**src/rtl/time_pkg.sv**
```systemverilog
// Moduli and value widths shared by the seconds/minutes/hours stages of the
// time-of-day datapath.
package time_pkg;

  localparam int SEC_MOD  = 60;
  localparam int MIN_MOD  = 60;
  localparam int HOUR_MOD = 24;

  localparam int SEC_W  = 6;
  localparam int MIN_W  = 6;
  localparam int HOUR_W = 5;

endpackage

```
**src/rtl/counter_mod24.sv**
```systemverilog
// Hours stage: modulo-24 counter.
module counter_mod24
  import time_pkg::*;
(
  input  logic              clk,
  input  logic              rst_n,
  input  logic              inc_auto,
  input  logic              inc_manual,
  input  logic              dec_manual,
  output logic [HOUR_W-1:0] value,
  output logic              carry_out
);

  counter_modn #(
    .MODULUS (HOUR_MOD),
    .WIDTH   (HOUR_W)
  ) u_counter (
    .clk        (clk),
    .rst_n      (rst_n),
    .inc_auto   (inc_auto),
    .inc_manual (inc_manual),
    .dec_manual (dec_manual),
    .value      (value),
    .carry_out  (carry_out)
  );

endmodule

```
**src/rtl/counter_modn.sv**
```systemverilog
// Modulo-N up/down counter: one step per edge, increment beats decrement,
// and a combinational carry on an auto wrap so that stages chain on one edge.
module counter_modn #(
  parameter int MODULUS = 60,
  parameter int WIDTH   = 6
) (
  input  logic             clk,
  input  logic             rst_n,
  input  logic             inc_auto,
  input  logic             inc_manual,
  input  logic             dec_manual,
  output logic [WIDTH-1:0] value,
  output logic             carry_out
);

  localparam logic [WIDTH-1:0] MAX_V = WIDTH'(MODULUS - 1);

  logic             inc;
  logic [WIDTH-1:0] value_nxt;

  // Both increment sources collapse into a single step, so together they count once.
  always_comb begin
    inc       = inc_auto | inc_manual;
    value_nxt = value;
    if (inc) begin
      value_nxt = (value == MAX_V) ? '0 : value + 1'b1;
    end else if (dec_manual) begin
      value_nxt = (value == '0) ? MAX_V : value - 1'b1;
    end
  end

  always_ff @(posedge clk or negedge rst_n) begin
    if (!rst_n) begin
      value <= '0;
    end else begin
      value <= value_nxt;
    end
  end

  // Only the auto strobe ripples; setting the clock by hand never carries.
  assign carry_out = inc_auto & (value == MAX_V);

endmodule

```
**config.mk**
```make
export PLATFORM = ihp-sg13g2
export DESIGN_NAME = counter_mod24
export DESIGN_NICKNAME = d
export VERILOG_FILES = /design/src/rtl/time_pkg.sv /design/src/rtl/counter_mod24.sv /design/src/rtl/counter_modn.sv
export SDC_FILE = /design/constraint.sdc
export NUM_CORES = 1
export LEC_CHECK = 0
export ABC_CLOCK_PERIOD_IN_PS = 2200
export BUFFER_PORTS_ARGS = -buffer_cell sg13g2_buf_1
export CELL_PAD_IN_SITES_DETAIL_PLACEMENT = 1
export CELL_PAD_IN_SITES_GLOBAL_PLACEMENT = 2
export CORE_AREA = 18 18 81 84
export CTS_CLUSTER_SIZE = 7
export DETAILED_ROUTE_END_ITERATION = 10
export DIE_AREA = 0 0 99 102
export GPL_TIMING_DRIVEN = 0
export PLACE_DENSITY = 0.48
export RECOVER_POWER = 25
export SLEW_MARGIN = 20
export SYNTH_ARGS = -nofsm -noshare
export SYNTH_HDL_FRONTEND = slang
export SYNTH_SLANG_ARGS = --single-unit
```
**constraint.sdc**
```tcl
create_clock -name clk -period 2.2 [get_ports clk]
set_input_delay 0.44 -clock clk [delete_from_list [all_inputs] [get_ports clk]]
set_output_delay 0.44 -clock clk [all_outputs]
set_load 0.02 [all_outputs]
```
==> results.md, run 1 <==
- First-pass GRT wire length: about 1800 µm
- Clk root buf: buf_2
- Setup WS post-layout: roughly 900 ps
- Max Cap Viol: 0
- Postcts setup bufs: 0
- Synthesized net count: 37
- Worst-Margin Slew: 160 ps
- Final Slew Violations: 0
- Vias in the first global route: between 200 and 300
- Post-detailed-route count of antenna-violating nets: 0
- RSZ-0062 raised after global routing: false
- Startpoint Class: flip-flop
- Kind of critical path: reg2out
- CP cell instances: nand3_1, nor3_1, buf_1
- Clk sinks: 5
- FP Rows: 17
- Worst Path Max Fanout: 6
- Clock transition at path regs: 40 ps
- #FFs+latches synth: 5
- Final period utilization: 59.6%
- Biggest regs: u_counter.value x5
- Wire length on Metal4: 0 µm
- Ports: 11
- Commonest non-fill, non-tap cell in the layout: buf_1
- Via count: around 260
- Starting Density: a little over an eighth
- Final hold vios: 0
- GP Congestion: between 0.4 and 0.5
- DIE AREA: 10100 µm²
- Share of layout cells above drive strength 1: 10.9%
- Max reg flops: 5
- Metal2 WL: between 500 and 600 µm
- Worst Path Arrival: a little under 900 ps
- Setup Skew: between 2 and 3 ps
- Pin count of the biggest net entering global routing: 7
- GRT Overall Usage: ~1.8%
- Chip Width: 99 µm
- Worst setup EP type: output pin
- Fin Setup TNS: 0 ps
- WP data required: roughly 1800 ps
- Synth unique cells: 18
- Initial antenna violation count: 0
- Status: completed
- PortBufs: 10
- Vias per cell: 5.61
- Placeable Area: approximately 4000 µm²
- Well-Tap Cells: 0
- Max-fanout violation count: 0
- Slowest cell on the critical path: dfrbpq_1
- Clock buffer depth: 2
- Register area share after synthesis: between 40% and 50%
- FMAX: roughly 760 MHz
- Filler cells: between 300 and 400
- Mapped Avg Cell Area: approximately 17 µm²
- CTS Hold Bufs: 0
- Worst VDD drop: a little under 0.0007 V
- Min Tclk post-route: 1310 ps
- Nets: 52
- Hold Path Class: reg2reg
- Pleak: 207 nW
- Worst-skew pair later-pin latency: between 100 and 150 ps
- Power Dens Cells: approximately 630 nW/µm²
- Syn-to-layout area delta: 19.9%
- Post-CTS resize count: 0
- Setup WS pre-CTS: 924 ps
- First drt pass iteration count: 3
- Critical path's largest stage delay: about 250 ps
- Max_slew headroom: a little over nine tenths
- Syn Inst Count: 32
- Grt ovf: 0
- N_diodes: 0
- Final Setup Violations: 0
- HPWL after detailed placement: 896 µm
- H-tree levels: 1
- DRT iter0 DRCs: 4
- Biggest register: u_counter.value
- Synth warnings: 1
- TritonCTS clock tree: done
- Most frequent cells in the layout: buf_1 (10), dfrbpq_1 (5), nand3_1 (4)
- Drt total wl: around 1000 µm
- WL per Instance: about 22 µm
- DR WL Metal3: about 500 µm
- DRC errors left: 0
- CTS Buf Count: 3
- Die H: 102 µm
- Synthesized cell area: ~530 µm²
-- worst max-delay path: cells and delay by family (launching register included) --
kind / cells / cell delay [ps]
buffers and inverters: 1 / 150
flip-flops: 1 / 250
AND/OR/NAND/NOR: 2 / 320
-- logic make-up (layout without fill, tap and decap cells) --
| family | Yosys count | after routing | synth area share [%] |
|---|---|---|---|
| AND/OR/NAND/NOR | 16 | 16 | 29.8 |
| flip-flops | 5 | 5 | 46.2 |
| AO/OA/AOI/OAI | 4 | 4 | 6.85 |
| XOR/XNOR | 3 | 3 | 8.22 |
| multiplexers | 2 | 2 | 6.85 |
| buffers and inverters | 2 | 16 | 2.05 |
-- metal layers --
| metal | track usage (%) | share of wire (%) |
|---|---|---|
| Metal3 | 2.75 | 49 |
| Metal2 | 4.65 | 51 |
| Metal5 | 0 | 0 |
| Metal4 | 0 | 0 |
-- final cells by class --
type                    count  area (µm²)  area share, %
repair buffers             10        72.6           11.4
multi-input cells          25         274           43.1
clock buffers               3        27.2           4.29
flip-flops and latches      5         245           38.6
clock inverters             1        5.44          0.857
inverters                   2        10.9           1.71
-- final timing paths --
| kind | cells after the start | startpoint | slack, ps | end |
|---|---|---|---|---|
| worst max-delay path | 3 | u_counter.value[1]$_DFFE_PN0P_ | 890 | carry_out |
| min in group asynchronous | 1 | rst_n | 570 | u_counter.value[2]$_DFFE_PN0P_ |
| max in group asynchronous | 1 | rst_n | 1610 | u_counter.value[4]$_DFFE_PN0P_ |
| worst max register to register | 4 | u_counter.value[1]$_DFFE_PN0P_ | 1290 | u_counter.value[4]$_DFFE_PN0P_ |
| worst min-delay path | 1 | u_counter.value[2]$_DFFE_PN0P_ | 310 | u_counter.value[2]$_DFFE_PN0P_ |
| worst min register to register | 1 | u_counter.value[2]$_DFFE_PN0P_ | 310 | u_counter.value[2]$_DFFE_PN0P_ |
-- where the power goes --
part	total [mW]	internal (mW)	switching, mW
Sequential	0.225	0.187	0.0375
Clock	0.0496	0.0280	0.0214
Combinational	0.128	0.0592	0.0691
-- Yosys cell counts --
master	count	area [µm²]
nand3_1	4	36.3
a21oi_1	1	9.07
xor2_1	2	29.0
o21ai_1	3	27.2
dfrbpq_1	5	245
nand2_1	2	14.5
nor2_2	2	21.8
or3_1	1	12.7
and3_1	1	12.7
nor2_1	1	7.26
or2_1	1	9.07
xnor2_1	1	14.5
inv_1	2	10.9
or4_1	1	14.5
nor4_1	1	10.9
nor2b_1	1	9.07
nor3_1	1	9.07
mux2_1	2	36.3
-- through the flow --
| step | utilization (%) | power (mW) | hold slack (ps) | instance area (µm²) | instances |
|---|---|---|---|---|---|
| floorplan | - | 0.312 | 342 | 530 | 32 |
| global placement | 15.0 | 0.362 | 311 | 602 | 42 |
| detailed placement | 15.0 | 0.360 | 309 | 602 | 42 |
| CTS | 15.8 | 0.409 | 319 | 635 | 46 |
| global route | 15.8 | 0.436 | 348 | 635 | 46 |
| finish | 15.8 | 0.403 | 312 | 635 | 46 |
Power figures use the tool's default switching activity.
==> inputs of run 2 (changes only) <==
--- a/config.mk
+++ b/config.mk
@@ -5,7 +5,8 @@
 export SDC_FILE = /design/constraint.sdc
 export NUM_CORES = 1
 export LEC_CHECK = 0
-export ABC_CLOCK_PERIOD_IN_PS = 2200
+export ABC_AREA = 1
+export ABC_CLOCK_PERIOD_IN_PS = 1100
 export BUFFER_PORTS_ARGS = -buffer_cell sg13g2_buf_1
 export CELL_PAD_IN_SITES_DETAIL_PLACEMENT = 1
 export CELL_PAD_IN_SITES_GLOBAL_PLACEMENT = 2
@@ -14,7 +15,7 @@
 export DETAILED_ROUTE_END_ITERATION = 10
 export DIE_AREA = 0 0 99 102
 export GPL_TIMING_DRIVEN = 0
-export PLACE_DENSITY = 0.48
+export PLACE_DENSITY = 0.57
 export RECOVER_POWER = 25
 export SLEW_MARGIN = 20
 export SYNTH_ARGS = -nofsm -noshare
==> constraint.sdc (replaced) <==
create_clock -name clk -period 1.1 [get_ports clk]
set_input_delay 0.22 -clock clk [delete_from_list [all_inputs] [get_ports clk]]
set_output_delay 0.22 -clock clk [all_outputs]
set_load 0.02 [all_outputs]
==> run 2 against run 1 <==
Net effect:
- design area up 23%
- largest cell class unchanged
- via count grew 28%
- cell count is 41% higher
- die area did not move
- synthesized cell count grew 59%
- sequential share of layout area decreased by 7.1 points
- sequential power rose by 100%
- clock power is 100% higher
- hold slack barely moved
==> results.md, run 2 <==
- Status: completed
- #FFs+latches synth: 5 (unchanged)
- Reg area: 247 µm² (+0.74%)
- CTS Buf Count: 3 (unchanged)
- Register area share after synthesis: 36.9% (-9.3 points)
- Simple-gate share of the synthesized area: 45.4% (+16 points)
- Vias in the first global route: 413 (+52%)
- Pin count of the biggest net entering global routing: 7 (unchanged)
- PortBufs: 10 (unchanged)
- Pleak: 196 nW (-5.3%)
- Worst Path Max Fanout: 5 (-1)
- FMAX: around 1000 MHz
- Final non-filler cell total: 65 (+41%)
- Largest area contributor in the netlist: dfrbpq_1
- Postcts setup bufs: 0 (unchanged)
- Reg-to-reg startpoint: u_counter.value[1]$_DFFE_PN0P_
- Min Tclk post-route: 1000 ps
- Dpl cells: 61 (+45%)
- Fin Setup TNS: 0 ps (unchanged)
- FP Rows: 17 (unchanged)
- WP data required: 880 ps (-880 ps)
- Max reg flops: 5 (unchanged)
- Top cell type's share of synthesized area: 36.9% (-9.3 points)
- Max_slew headroom: 93.5% (-0.18 points)
- DRC errors left: 0 (unchanged)
- HPWL after detailed placement: 1130 µm (+27%)
- Setup WS pre-CTS: 195 ps (-729 ps)
- Worst-Margin Slew: 164 ps (+4.63 ps)
- Kind of critical path: reg2out
- Initial antenna violation count: 0 (unchanged)
- Final hold vios: 0 (unchanged)
- Most frequent cells in the layout: nand2_1 (14), buf_1 (9)
- Ports: 11 (unchanged)
- WL per Instance: 21.4 µm (-4.6%)
- Synth warnings: 1 (unchanged)
- Synth unique cells: 17 (-1)
- First-pass GRT wire length: 2480 µm (+35%)
- Synthesized net count: 56 (+51%)
- Worst Reg-to-Reg Cells: 8 (+4)
- Post-detailed-route count of antenna-violating nets: 0 (unchanged)
- Synth Flop Type: dfrbpq_1
- Clk sinks: 5 (unchanged)
- Vias per cell: 5.09 (-9.2%)
- Syn-to-layout area delta: 18.0%
- Worst Path Arrival: 780 ps (-90 ps)
- Max Cap Viol: 0 (unchanged)
- Final core area utilization: 19.5% (+3.7 points)
- Slowest cell on the critical path: dfrbpq_1
- Well-Tap Cells: 0 (unchanged)
- Critical path's largest stage delay: 240 ps (about the same)
- Nets: 71 (+37%)
- Worst VDD drop: 0.00633 V (+820%)
- Worst setup path startpoint: u_counter.value[1]$_DFFE_PN0P_
- Final Slew Violations: 0 (unchanged)
- Synthesized cell area: 664 µm² (+25%)
- TritonCTS clock tree: done
- Chip Width: 99 µm (unchanged)
- CP cell instances: nand3_1, nor4_2, buf_2
- Post-synthesis compound-gate area fraction: 5.46% (-1.4 points)
- Placeable Area: 4010 µm² (unchanged)
- Synth cell count leaders: nand2_1 (14), dfrbpq_1 (5), nor2_2 (4)
- Final Setup Violations: 0 (unchanged)
- DRT iter0 DRCs: 13 (+9)
- GRT Overall Usage: 2.33% (+0.52 points)
- Drt total wl: 1390 µm (+35%)
- Syn Inst Count: 51 (+59%)
- Area of the multi-input gates: 392 µm² (+43%)
- DIE AREA: 10100 µm² (unchanged)
- N_diodes: 0 (unchanged)
- Worst-skew pair later-pin latency: 140 ps (about the same)
- Largest family of logic cells by synthesized area: simple AND/OR/NAND/NOR gates
- Filler cells: 322 (+0.94%)
- Biggest regs: u_counter.value x5
- Clock transition at path regs: 40 ps (about the same)
- Clk root buf: buf_2
- Starting Density: 16.6% (+3.3 points)
- Most frequent cell after synthesis: nand2_1
- Via count: 331 (+28%)
- Commonest non-fill, non-tap cell in the layout: nand2_1
- Crit path to: carry_out
- Power Dens Cells: 1230 nW/µm² (+93%)
- Hold slack: 312 ps (+0.433 ps)
- RSZ-0062 raised after global routing: false
- Share of layout cells above drive strength 1: 29.2% (+18 points)
- GP Congestion: 0.451 (-7.8%)
- Die H: 102 µm (unchanged)
- Final period utilization: between 90 and 100%
- Clock buffer depth: 2 (unchanged)
- R2R setup slack: 270 ps (-1020 ps)
- Mapped Avg Cell Area: 13.0 µm² (-21%)
- Grt ovf: 0 (unchanged)
- Area contributors post-synth: dfrbpq_1 (37%), nand2_1 (15%), nor2_2 (6.6%), xnor2_1 (6.6%), nand2_2 (4.9%)
- Biggest register: u_counter.value
- Xor and xnor area share after synthesis: 6.56% (-1.7 points)
- Startpoint Class: flip-flop
- Hold Path Class: reg2reg
- Setup WS post-layout: 99.5 ps (-790 ps)
- H-tree levels: 1 (unchanged)
- Setup Skew: 2.91 ps (+0.275 ps)
- Max-fanout violation count: 0 (unchanged)
- First drt pass iteration count: 3 (unchanged)
- Reg-to-Reg End: u_counter.value[4]$_DFFE_PN0P_
- Worst setup EP type: output pin
- Post-synthesis mux area share: 0% (-6.8 points)
-- run 2: logic make-up (layout without fill, tap and decap cells) --
family | after synthesis | after routing
and+or+nand+nor | 33 | 33
buffers and inverters | 6 | 20
DFF | 5 | 5
AOI/OAI and AO/OA | 4 | 4
xor gates and xnor gates | 3 | 3
-- run 2: layout make-up --
cell class,count,area share (%)
multi-input cells,40,50.0
repair buffers,10,9.49
inverters,6,4.86
clock buffers,3,3.47
clock inverters,1,0.694
flip-flops and latches,5,31.5
-- run 2: metrics by stage --
stage / power (mW) / cell area, µm²
floorplan: 0.737 / 664
global placement: 0.872 / 737
detailed placement: 0.869 / 737
CTS: 0.971 / 769
global route: 1.05 / 784
finish: 0.962 / 784
-- run 2: what timing repair did --
| action | 4_1_cts | 5_1_grt |
|---|---|---|
| gates resized for setup | 0 | 3 |
| hold buffers | 0 | 0 |
| setup endpoints to repair | 0 | 1 |
-- run 2: routing by layer --
layer   vias up  GRT usage [%]  wire [µm]
Metal1      190              -          -
Metal2      141           6.49        776
Metal3        0           3.16        613
Metal4        0              0          0
Metal5        -              0          0
-- run 2: worst min-delay path by stage --
stage | startpoint | to | slack, ps | cells after the start
after floorplan | rst_n | u_counter.value[0]$_DFFE_PN0P_ | 320 | 0
after global placement | u_counter.value[0]$_DFFE_PN0P_ | u_counter.value[0]$_DFFE_PN0P_ | 320 | 1
after detailed placement | u_counter.value[0]$_DFFE_PN0P_ | u_counter.value[0]$_DFFE_PN0P_ | 340 | 1
after CTS | dec_manual | u_counter.value[0]$_DFFE_PN0P_ | 330 | 3
after global routing | u_counter.value[0]$_DFFE_PN0P_ | u_counter.value[0]$_DFFE_PN0P_ | 340 | 1
final | u_counter.value[0]$_DFFE_PN0P_ | u_counter.value[0]$_DFFE_PN0P_ | 310 | 1
-- run 2: where the power goes --
part           total (mW)  internal (mW)  switching (mW)
Sequential          0.449          0.378          0.0705
Combinational       0.413          0.154           0.259
Clock               0.100         0.0561          0.0439
Total               0.962          0.588           0.373
-- run 2: critical path, delay by kind of cell (launching register included) --
family        cells  cell delay (ps)
simple gates      2              270
buf+inv           1              130
flops             1              240
==> inputs of run 3 (changes only) <==
--- a/config.mk
+++ b/config.mk
@@ -5,8 +5,7 @@
 export SDC_FILE = /design/constraint.sdc
 export NUM_CORES = 1
 export LEC_CHECK = 0
-export ABC_AREA = 1
-export ABC_CLOCK_PERIOD_IN_PS = 1100
+export ABC_CLOCK_PERIOD_IN_PS = 1200
 export BUFFER_PORTS_ARGS = -buffer_cell sg13g2_buf_1
 export CELL_PAD_IN_SITES_DETAIL_PLACEMENT = 1
 export CELL_PAD_IN_SITES_GLOBAL_PLACEMENT = 2
@@ -15,7 +14,7 @@
 export DETAILED_ROUTE_END_ITERATION = 10
 export DIE_AREA = 0 0 99 102
 export GPL_TIMING_DRIVEN = 0
-export PLACE_DENSITY = 0.57
+export PLACE_DENSITY = 0.48
 export RECOVER_POWER = 25
 export SLEW_MARGIN = 20
 export SYNTH_ARGS = -nofsm -noshare
==> constraint.sdc (replaced) <==
create_clock -name clk -period 1.2 [get_ports clk]
set_input_delay 0.24 -clock clk [delete_from_list [all_inputs] [get_ports clk]]
set_output_delay 0.24 -clock clk [all_outputs]
set_load 0.02 [all_outputs]
==> run 3 against run 2 <==
Net effect:
- power decreased by 23%
- setup slack better by 38 ps
- register-to-register slack worse by 30 ps
- critical path depth unchanged
- sequential share of layout area increased by 6.5 points
- critical path type unchanged
- critical endpoint unchanged
- highest routed layer unchanged
==> results.md, run 3 (synthesis results as in run 1) <==
- Largest delay share family, worst path: simple AND/OR/NAND/NOR gates
- Max reg flops: 5 (unchanged)
- Worst-skew pair later-pin latency: 140 ps (about the same)
- WP data required: 960 ps (+80 ps)
- PortBufs: 10 (unchanged)
- Critical path's largest stage delay: 250 ps (about the same)
- Chip Width: 99 µm (unchanged)
- Startpoint Class: flip-flop
- Final Setup Violations: 0 (unchanged)
- Min Tclk post-route: 1060 ps
- Max-fanout violation count: 0 (unchanged)
- Starting Density: 13.2% (-3.3 points)
- Worst-Margin Slew: 155 ps (-9.37 ps)
- Hold Path Class: reg2reg
- WL per Instance: 22.4 µm (+4.7%)
- Fin Setup TNS: 0 ps (unchanged)
- Worst setup path startpoint: u_counter.value[1]$_DFFE_PN0P_
- Reg-to-Reg End: u_counter.value[4]$_DFFE_PN0P_
- Slowest cell on the critical path: dfrbpq_1
- Via count: 259 (-22%)
- Setup Skew: 2.48 ps (-0.432 ps)
- Final core area utilization: 16.1% (-3.5 points)
- Clock transition at path regs: 40 ps (about the same)
- FP Rows: 17 (unchanged)
- GR peak layer: Metal2
- Grt ovf: 0 (unchanged)
- First drt pass iteration count: 2 (-1)
- Pleak: 206 nW (+5.1%)
- First-pass GRT wire length: 1840 µm (-26%)
- GR Util Metal4: 0% (unchanged)
- Worst setup EP type: output pin
- Status: completed
- HPWL after detailed placement: 896 µm (-21%)
- Die H: 102 µm (unchanged)
- Vias in the first global route: 272 (-34%)
- Ports: 11 (unchanged)
- Biggest regs: u_counter.value x5
- Most frequent cells in the layout: buf_1 (10), dfrbpq_1 (5), nand3_1 (4), buf_2 (4)
- CTS Hold Bufs: 0 (unchanged)
- Clk sinks: 5 (unchanged)
- Worst Path Arrival: 820 ps (+40 ps)
- Commonest non-fill, non-tap cell in the layout: buf_1
- Clock buffer depth: 2 (unchanged)
- Final period utilization: 88.5%
- Syn-to-layout area delta: 21.6%
- FMAX: ~940 MHz
- Worst VDD drop: 0.00126 V (-80%)
- Worst Path Max Fanout: 6 (+1)
- GR Util Metal2: 4.65% (-1.8 points)
- Worst Reg-to-Reg Cells: 5 (-3)
- GP Congestion: 0.489 (+8.5%)
- Kind of critical path: reg2out
- Biggest register: u_counter.value
- H-tree levels: 1 (unchanged)
- Placeable Area: 4010 µm² (unchanged)
- Reg-to-reg startpoint: u_counter.value[1]$_DFFE_PN0P_
- Max_slew headroom: 93.8% (+0.37 points)
- TritonCTS clock tree: done
- Post-detailed-route count of antenna-violating nets: 0 (unchanged)
- Nets: 53 (-25%)
- Worst path bufs/invs: 1 (unchanged)
- N_diodes: 0 (unchanged)
- Pin count of the biggest net entering global routing: 7 (unchanged)
- Destination of the worst hold path: u_counter.value[2]$_DFFE_PN0P_
- Well-Tap Cells: 0 (unchanged)
- DRC errors left: 0 (unchanged)
- Initial antenna violation count: 0 (unchanged)
- Hold path cells: 1 (unchanged)
- R2R setup slack: 240 ps (-30 ps)
- Share of layout cells above drive strength 1: 12.8% (-16 points)
- Metal3 Use GR: 2.75% (-0.41 points)
- CTS Buf Count: 3 (unchanged)
- Power Dens Cells: 1150 nW/µm² (-6.0%)
- Total power draw: 0.743 mW (-23%)
- Vias per cell: 5.51 (+8.2%)
- Drt total wl: 1050 µm (-24%)
- Final Slew Violations: 0 (unchanged)
- CP cell instances: nand3_1, nor3_1, buf_2
- DIE AREA: 10100 µm² (unchanged)
- Final hold vios: 0 (unchanged)
- Max Cap Viol: 0 (unchanged)
- RSZ-0062 raised after global routing: false
- DRT iter0 DRCs: 4 (-9)
- GRT Overall Usage: 1.80% (-0.52 points)
- Hold Crit Start: u_counter.value[2]$_DFFE_PN0P_
- Clk root buf: buf_2
==> run 3: changes by cell type in the layout (fill, tap and decap cells not counted), sizes merged, moves of 2 or more <==
cell   change
xor2       +2
nand3      +2
nor2b      -4
xnor2      -2
o21ai      +2
mux2       +2
nand2     -15
nor2       -2
a21oi      -2
inv        -4
==> run 3: how the worst max path moves through the flow <==
stage                      to  slack, ps  depth (start not counted)
floorplan           carry_out        260                          2
global route        carry_out         20                          3
CTS                 carry_out         70                          3
detailed placement  carry_out        250                          3
global placement    carry_out        240                          3
finish              carry_out        140                          3
==> run 3: repair_timing <==
item                       in CTS  in global routing
setup endpoints to repair       0                  1
hold endpoints to repair        0                  0
resized for setup               0                  1
setup buffers                   0                  1
==> run 3: worst register-to-register path: stages (launching register included) <==
cell	delay (ps)
dfrbpq_1	250
nand3_1	160
buf_1	110
or3_1	160
a21oi_1	70
or4_1	90
==> run 3: metrics by stage <==
stage / setup slack [ps] / cell area (µm²) / hold slack (ps) / cells
final: 138 / 644 / 313 / 47
after global routing: 16.2 / 644 / 339 / 47
after CTS: 72.7 / 635 / 312 / 46
after detailed placement: 251 / 602 / 309 / 42
after global placement: 238 / 602 / 311 / 42
after floorplan: 262 / 530 / 337 / 32
==> run 3: layer usage <==
layer	vias to the layer above	routed length, µm
Metal1	145	-
Metal2	114	549
Metal3	0	502
Metal4	0	0
Metal5	-	0
==> run 3: cell type report <==
cell class / count / area (µm²)
multi-input combinational: 25 / 274
sequential: 5 / 245
fill: 321 / 3370
inverter: 2 / 10.9
timing repair buffer: 11 / 81.6
clock inverter: 1 / 5.44
clock buffer: 3 / 27.2
==> run 3: where the power goes <==
part           switching (mW)  total [mW]  internal (mW)
Sequential             0.0683       0.411          0.343
Clock                  0.0391      0.0907         0.0514
Combinational           0.128       0.241          0.113
Total                   0.235       0.743          0.507
